===== src/rtl/lfsr_pkg.sv =====
// Shared helpers for the LFSR family: maximal-length tap masks and parity.
package lfsr_pkg;

   localparam int MAX_WIDTH = 16;

   // Fibonacci masks, bit i = state bit i feeds the XOR; all maximal-length.
   function automatic logic [MAX_WIDTH-1:0] lfsr_default_taps(input int width);
      logic [MAX_WIDTH-1:0] taps;
      case (width)
         3:       taps = 16'h0006;
         4:       taps = 16'h000C;
         5:       taps = 16'h0014;
         6:       taps = 16'h0030;
         7:       taps = 16'h0060;
         8:       taps = 16'h00B8;
         9:       taps = 16'h0110;
         10:      taps = 16'h0240;
         11:      taps = 16'h0500;
         12:      taps = 16'h0E08;
         13:      taps = 16'h1C80;
         14:      taps = 16'h3802;
         15:      taps = 16'h6000;
         16:      taps = 16'hD008;
         default: taps = 16'h0000;
      endcase
      return taps;
   endfunction

   function automatic logic parity(input logic [MAX_WIDTH-1:0] vec);
      return ^vec;
   endfunction

endpackage


===== src/rtl/lfsr_next.sv =====
// Combinational Fibonacci step and state parity for a given width and tap mask.
module lfsr_next
   import lfsr_pkg::*;
#(
   parameter int               WIDTH = 7,
   parameter logic [WIDTH-1:0] TAPS  = WIDTH'(lfsr_default_taps(WIDTH))
) (
   input  logic [WIDTH-1:0] state,
   output logic [WIDTH-1:0] next_state,
   output logic             par
);

   assign next_state = {state[WIDTH-2:0], ^(state & TAPS)};
   assign par        = parity(MAX_WIDTH'(state));

endmodule


===== src/rtl/lfsr_parity_gen.sv =====
// LFSR word source with loadable seed, one-deep output stage, zero-seed
// substitution and measurement of the sequence period.
module lfsr_parity_gen
   import lfsr_pkg::*;
#(
   parameter int               WIDTH = 7,
   parameter logic [WIDTH-1:0] TAPS  = WIDTH'(lfsr_default_taps(WIDTH)),
   parameter logic [WIDTH-1:0] SEED  = WIDTH'(1)
) (
   input  logic             clk,
   input  logic             rst_n,
   input  logic             ena,
   input  logic             load_valid,
   input  logic [WIDTH-1:0] load_data,
   output logic             load_ready,
   output logic             out_valid,
   input  logic             out_ready,
   output logic [WIDTH:0]   out_data,
   output logic             wrap,
   output logic             lockup,
   output logic [WIDTH-1:0] period
);

   localparam logic [WIDTH-1:0] CNT_ONE = WIDTH'(1);

   logic [WIDTH-1:0] s;
   logic [WIDTH-1:0] start;
   logic [WIDTH-1:0] cnt;
   logic [WIDTH-1:0] s_next;
   logic             s_par;
   logic [WIDTH-1:0] seed_val;
   logic             slot_free;
   logic             load_acc;
   logic             advance;

   lfsr_next #(
      .WIDTH (WIDTH),
      .TAPS  (TAPS)
   ) u_next (
      .state      (s),
      .next_state (s_next),
      .par        (s_par)
   );

   // Handshake: a transfer happens on any rising edge where valid && ready.
   // The output slot is free when empty or being drained this cycle; both a
   // load and an advance need it, and a load wins.
   assign slot_free  = !out_valid || out_ready;
   assign load_ready = slot_free;
   assign load_acc   = load_valid && slot_free;
   assign advance    = ena && slot_free && !load_valid;
   assign seed_val   = (load_data == '0) ? SEED : load_data;

   always_ff @(posedge clk or negedge rst_n) begin
      if (!rst_n) begin
         s         <= SEED;
         start     <= SEED;
         cnt       <= '0;
         out_valid <= 1'b0;
         out_data  <= '0;
         wrap      <= 1'b0;
         lockup    <= 1'b0;
         period    <= '0;
      end else begin
         wrap   <= 1'b0;
         lockup <= 1'b0;
         if (load_acc) begin
            s         <= seed_val;
            start     <= seed_val;
            cnt       <= '0;
            out_valid <= 1'b0;
            lockup    <= (load_data == '0);
         end else if (advance) begin
            out_data  <= {s_par, s};
            s         <= s_next;
            out_valid <= 1'b1;
            // Returning to the start value closes one full cycle of the sequence.
            if (s_next == start) begin
               wrap   <= 1'b1;
               period <= cnt + CNT_ONE;
               cnt    <= '0;
            end else begin
               cnt <= cnt + CNT_ONE;
            end
         end else if (out_valid && out_ready) begin
            out_valid <= 1'b0;
         end
      end
   end

endmodule

===== config.mk =====
export PLATFORM = asap7
export DESIGN_NAME = lfsr_parity_gen
export DESIGN_NICKNAME = d
export VERILOG_FILES = /design/src/rtl/lfsr_pkg.sv /design/src/rtl/lfsr_next.sv /design/src/rtl/lfsr_parity_gen.sv
export SDC_FILE = /design/constraint.sdc
export NUM_CORES = 1
export LEC_CHECK = 0
export BUFFER_PORTS_ARGS = -buffer_cell BUFx2_ASAP7_75t_R
export CAP_MARGIN = 20
export CORE_ASPECT_RATIO = 1.75
export CORE_UTILIZATION = 30
export CORNER = WC
export DETAILED_ROUTE_END_ITERATION = 6
export PLACE_DENSITY = 0.6
export REMOVE_ABC_BUFFERS = 1
export SYNTH_ARGS = -nofsm -noshare
export SYNTH_HDL_FRONTEND = slang
export SYNTH_SLANG_ARGS = --single-unit

===== constraint.sdc =====
# times in ps, capacitances in fF
create_clock -name clk -period 565 [get_ports clk]
set_clock_uncertainty 10 [all_clocks]
set_input_delay 113 -clock clk [delete_from_list [all_inputs] [get_ports clk]]
set_output_delay 113 -clock clk [all_outputs]
set_load 0.5 [all_outputs]

==> results of run 1 <==
final timing paths:
check | startpoint | endpoint | slack [ps]
min reg2reg | period[1] | period[1] | 74
min in group asynchronous | rst_n | start[6] | 49
min | load_data[0] | lockup | 48
max | s[5] | period[4] | 106
max reg2reg | s[5] | period[4] | 106
max in group asynchronous | rst_n | period[0] | 358
area by class of cell:
| class | instances | area, um2 |
|---|---|---|
| fillers | 539 | 63.1 |
| flip-flops and latches | 39 | 14.8 |
| multi-input cells | 121 | 12.8 |
| well taps | 98 | 2.86 |
| repair buffers | 34 | 2.48 |
| tie cells | 39 | 1.71 |
| inverters | 33 | 1.44 |
| clock buffers | 8 | 0.860 |
cells by family after synthesis:
| family | share of synthesized area [%] |
|---|---|
| AOI/OAI and AO/OA | 17.7 |
| xor gates and xnor gates | 8.62 |
| buffers and inverters | 9.20 |
| DFF | 48.6 |
| other | 0.144 |
| and+or+nand+nor | 15.8 |
metal layers:
| layer | GRT usage, % | vias to the layer above | routed length, um |
|---|---|---|---|
| M7 | 0 | - | 0 |
| M6 | 0 | 0 | 0 |
| M5 | 2.81 | 0 | 32 |
| M4 | 1.26 | 27 | 26 |
| M3 | 11.3 | 56 | 301 |
| M2 | 7.97 | 1019 | 165 |
| M1 | - | 751 | - |
state kept, by name, indices dropped and copies added, names as in the netlist:
name	flops
cnt	7
lockup	1
out_data	8
out_valid	1
period	7
s	7
start	7
wrap	1
per-stage QoR:
step / std cells / total power [mW] / utilization [%]
CTS: 372 / 0.179 / 36.9
global route: 372 / 0.185 / 36.9
finish: 372 / 0.177 / 36.9
floorplan: 232 / 0.123 / -
global placement: 364 / 0.138 / 36.1
detailed placement: 364 / 0.139 / 36.1
synth_stat cells (2+ instances only):
library cell / instances / area, um2
NAND2x1: 16 / 1.40
AND4x2: 3 / 0.350
AND2x2: 2 / 0.175
BUFx6f: 4 / 0.583
XNOR2x1: 4 / 0.700
AO21x1: 22 / 1.92
AO32x1: 2 / 0.233
OA21x2: 13 / 1.33
AND3x1: 3 / 0.262
NOR2x1: 9 / 0.787
AO21x2: 2 / 0.204
XNOR2x2: 11 / 1.76
AOI21x1: 4 / 0.467
DFFASRHQNx1: 39 / 14.8
BUFx2: 9 / 0.656
OR4x1: 2 / 0.204
INVx1: 33 / 1.44
OAI21x1: 2 / 0.233
OR2x2: 4 / 0.350
OR3x1: 12 / 1.05
OAI22x1: 6 / 0.875
power breakdown:
part           internal, mW  leakage, nW  switching [mW]
combinational        0.0347          228          0.0244
sequential           0.0665         88.2          0.0107
clock                0.0210         14.4          0.0196
worst max-delay path, cell delays in order, from the launching register on:
cell and delay, ps:
DFFASRHQNx1 132, XNOR2x1 62, XNOR2x1 42, AND4x2 91, AND4x2 66, AO21x1 25
==> flow_metrics.py, run 1 <==
metrics = {
    "run_status": {
        "status": "complete, no violations",
    },
    "detailed_routing": {
        "drt-initial-drc-count": 40,
        "drtAntennaViolNets": 0,
        "dr.pass1.iters": 3,
        "wl_per_cell_um": 1.41,
        "vias": 1853,
        "vias_per_cell": 4.98,
        "wl_um": 525,
        "remaining_drc_errors": 0,
    },
    "synth": {
        "syn_avg_cell_area_um2": 0.146,
        "syn_area_um2": 30.4,
        "yosysSeqAreaShare_pct": 48.6,
        "synth_cells": 208,
        "yosysUniqueCellTypes": 27,
        "synth_seq_cells": 39,
        "synth_ff_type": "DFFASRHQNx1",
        "yosysWarnings": 1,
        "async_reset_ff_share_pct": 100,
    },
    "clock_tree": {
        "cts_tree": "done",
        "postCtsSetupBuffers": 0,
        "htree_levels": 2,
        "clock_latency_ps": 81,
        "cts_made_buffers": 5,
        "cts-root-buf": "BUFx4",
        "cts_hold_buffers": 0,
        "cts.clk_slew.worst_paths_ps": 34,
        "cts.sinks": 39,
        "cts_resized": 0,
        "cts_max_path_buffers": 2,
    },
    "global_route": {
        "gr-usage-all-layers_pct": 4.84,
        "grt_overflow_total": 0,
        "grt_pass1_wl_um": 867,
        "grt_start_max_net_pins": 28,
        "grt_pass1_vias": 1888,
    },
    "setup_path": {
        "cp_data_arrival_time_ps": 502,
        "cp.required_ps": 607,
        "setup.worst_path.class": "flop to flop",
        "crit_path_end_kind": "flop",
        "cp-start-kind": "flop",
        "crit_fanout": 14,
        "ff2ff_path_depth": 5,
    },
    "floorplan": {
        "start_util_pct": 30.4,
        "ioPinCount": 31,
        "coreArea_um2": 100,
        "die_h_um": 15.3,
        "die_area_um2": 147,
        "die_w_um": 9.61,
        "fp-row-count": 49,
    },
    "cells_and_area": {
        "n_antenna_cell": 0,
        "final_area_um2": 36.9,
        "final_cell_mix": "DFFASRHQNx1 (39), TIEHIx1 (39), BUFx2 (36)",
        "final_nets": 285,
        "drive_above_1_share_pct": 28.8,
        "area_growth_syn_to_layout_pct": 21.4,
    },
    "placement": {
        "place_congestion": 0.495,
        "hpwl_um": 428,
        "portBuffers": 30,
        "pre_cts_ws_ps": 110,
        "place_area_um2": 36.1,
    },
    "sta": {
        "tightest_slew_ps": 185,
        "setup_slack_ps": 106,
        "setup_viol": 0,
        "fmax_mhz": 2180,
        "drv_slew": 0,
        "tns_ps": 0,
        "hold_ws_ps": 47.7,
        "hold_viol_final": 0,
        "rsz0062_at_grt": "no",
        "min_period_ps": 459,
        "period_share_pct": 81.3,
        "relSlewSlack_pct": 42.3,
    },
    "hold_path": {
        "worst_hold_path_type": "input pin to flop",
        "holdPathStages": 3,
    },
    "power_and_ir_drop": {
        "max-vdd-ir-drop_v": 0.00108,
        "p_leak_nw": 330,
        "powerDensity_mw_per_mm2": 4800,
    },
    "job": {
        "maxCapViolCount": 0,
    },
}
Note: power is estimated with default switching activity, not from simulation.
==> inputs of run 2 (changes only) <==
--- a/config.mk
+++ b/config.mk
@@ -5,13 +5,14 @@
 export SDC_FILE = /design/constraint.sdc
 export NUM_CORES = 1
 export LEC_CHECK = 0
+export ABC_AREA = 1
 export BUFFER_PORTS_ARGS = -buffer_cell BUFx2_ASAP7_75t_R
 export CAP_MARGIN = 20
 export CORE_ASPECT_RATIO = 1.75
 export CORE_UTILIZATION = 30
 export CORNER = WC
 export DETAILED_ROUTE_END_ITERATION = 6
-export PLACE_DENSITY = 0.6
+export PLACE_DENSITY = 0.61
 export REMOVE_ABC_BUFFERS = 1
 export SYNTH_ARGS = -nofsm -noshare
 export SYNTH_HDL_FRONTEND = slang
==> constraint.sdc (replaced) <==
# times in ps, capacitances in fF
create_clock -name clk -period 420 [get_ports clk]
set_clock_uncertainty 10 [all_clocks]
set_input_delay 84 -clock clk [delete_from_list [all_inputs] [get_ports clk]]
set_output_delay 84 -clock clk [all_outputs]
set_load 0.5 [all_outputs]
==> flow_metrics.py, run 2 <==
metrics = {
    "cells_and_area": {
        "drive_above_1_share_pct": 30.2,
        "fillers": 533,
        "n_antenna_cell": 0,
        "area_growth_syn_to_layout_pct": 24.5,
        "final_nets": 299,
        "final_area_um2": 38.6,
        "final_cell_mix": "INVx1 (43), BUFx2 (40), DFFASRHQNx1 (39), TIEHIx1 (39), OAI21x1 (19)",
        "final_common_cell": "INVx1",
        "top_register": "out_data",
        "largest_reg_flops": 8,
    },
    "synth": {
        "yosysTopAreaCellShare_pct": 47.7,
        "ys_top_cells_by_count": "INVx1 (43), DFFASRHQNx1 (39), OAI21x1 (19), AO21x1 (16), NOR2x1 (14)",
        "syn_area_um2": 31.0,
        "yosysWarnings": 1,
        "synth_most_common_cell": "INVx1",
        "yosys-top-cells-area": "DFFASRHQNx1 (48%), OAI21x1 (7.2%), XOR2x2 (6.2%)",
        "yosysSeqAreaShare_pct": 47.7,
        "synth_cells": 208,
        "yosysUniqueCellTypes": 30,
        "synth_seq_cells": 39,
        "yosysTopAreaCell": "DFFASRHQNx1",
        "synth_ff_type": "DFFASRHQNx1",
        "async_reset_ff_share_pct": 100,
        "syn_avg_cell_area_um2": 0.149,
    },
    "floorplan": {
        "coreArea_um2": 101,
        "die_w_um": 9.68,
        "fp-row-count": 49,
        "ioPinCount": 31,
        "die_h_um": 15.4,
        "die_area_um2": 149,
        "start_util_pct": 30.7,
    },
    "hold_path": {
        "worst_hold_path_type": "input pin to asynchronous set/reset pin",
    },
    "detailed_routing": {
        "remaining_drc_errors": 0,
        "wl_um": 583,
        "vias": 1961,
        "drtAntennaViolNets": 0,
        "drt-initial-drc-count": 35,
        "dr.pass1.iters": 2,
        "wl_per_cell_um": 1.51,
        "vias_per_cell": 5.08,
    },
    "clock_tree": {
        "cts_hold_buffers": 0,
        "htree_levels": 2,
        "cts_made_buffers": 5,
        "cts.sinks": 39,
        "cts_tree": "done",
        "cts-root-buf": "BUFx4",
        "cts.clk_slew.worst_paths_ps": 35,
        "clock_latency_ps": 81,
        "cts_max_path_buffers": 2,
    },
    "setup_path": {
        "crit_path_end_kind": "flop",
        "ff2ff_path_depth": 6,
        "reg2reg_slack_ps": 12,
        "crit_fanout": 7,
        "setup.worst_path.class": "flop to flop",
        "r2r_start": "s[3]",
        "cp_data_arrival_time_ps": 447,
        "cp-start-kind": "flop",
        "timing.rr.end": "period[2]",
        "cp.required_ps": 459,
    },
    "sta": {
        "tns_ps": 0,
        "tightest_slew_ps": 136,
        "fmax_mhz": 2450,
        "hold_viol_final": 0,
        "setup_viol": 0,
        "relSlewSlack_pct": 57.5,
        "rsz0062_at_grt": "no",
        "drv_slew": 0,
        "min_period_ps": 408,
        "period_share_pct": 97.1,
    },
    "global_route": {
        "grt_overflow_total": 0,
        "grt_pass1_vias": 1883,
        "grt_start_max_net_pins": 20,
        "grt_pass1_wl_um": 930,
        "gr-usage-all-layers_pct": 5.11,
    },
    "job": {
        "maxCapViolCount": 0,
    },
    "power_and_ir_drop": {
        "p_leak_nw": 343,
        "powerDensity_mw_per_mm2": 5670,
        "max-vdd-ir-drop_v": 0.00150,
    },
    "run_status": {
        "status": "complete, no violations",
    },
    "placement": {
        "portBuffers": 30,
        "place_congestion": 0.514,
        "hpwl_um": 469,
        "place_area_um2": 37.6,
    },
}
run 2: worst max path at each step:
| stage | startpoint | endpoint | slack [ps] |
|---|---|---|---|
| final | s[3] | period[2] | 12 |
| after global routing | s[3] | period[1] | 3 |
| after global placement | s[3] | period[2] | 19 |
| after detailed placement | s[3] | period[2] | 17 |
| after floorplan | out_valid | period[1] | 18 |
| after CTS | out_valid | load_ready | 2 |
run 2: layer usage:
layer	vias to the layer above	track usage [%]	wire, um
M1	763	-	-
M2	1093	10.0	201
M3	86	11.0	317
M4	19	1.67	44
M5	0	2.01	19
M6	0	0	0
M7	-	0	0
run 2: area by class of cell:
cell class,instances,area (um2),area share (%)
Inverter,47,2.13,5.52
Tie cell,39,1.71,4.42
Multi-Input combinational cell,115,13.2,34.3
Sequential cell,39,14.8,38.3
Tap cell,98,2.86,7.41
Clock buffer,8,0.933,2.42
Timing Repair Buffer,40,2.93,7.60
run 2: logic make-up after synthesis:
kind of cell / after synthesis / share of synthesized area (%)
xor gates and xnor gates: 18 / 9.32
buffers and inverters: 53 / 9.42
other: 1 / 0.141
DFF: 39 / 47.7
AOI/OAI and AO/OA: 47 / 16.6
and+or+nand+nor: 50 / 16.8
run 2: per-stage QoR:
stage               setup WS [ps]  power, mW  utilization [%]  instances  hold slack [ps]
finish                       12.0      0.219             38.3        386             7.11
global route                 3.11      0.227             38.3        386             6.47
CTS                          1.58      0.220             38.3        386             7.72
detailed placement           16.5      0.162             37.4        378             79.5
global placement             19.1      0.162             37.4        378             78.8
floorplan                    18.1      0.143                -        240             31.2
run 2: where the power goes:
part,total (mW),switching (mW),internal [mW]
Clock,0.0587,0.0276,0.0311
Sequential,0.0863,0.00821,0.0780
Combinational,0.0736,0.0354,0.0379
run 2: what timing repair did:
action	CTS	global route
setup buffers	0	1
setup endpoints to repair	0	1
resized for setup	0	0
run 2: critical path, stage by stage (launching register included):
cell and delay, ps:
DFFASRHQNx1 105, XNOR2x2 64, NAND3x1 27, NOR2x1 45
NAND2x1 75, OAI21x1 33, OAI21x1 16
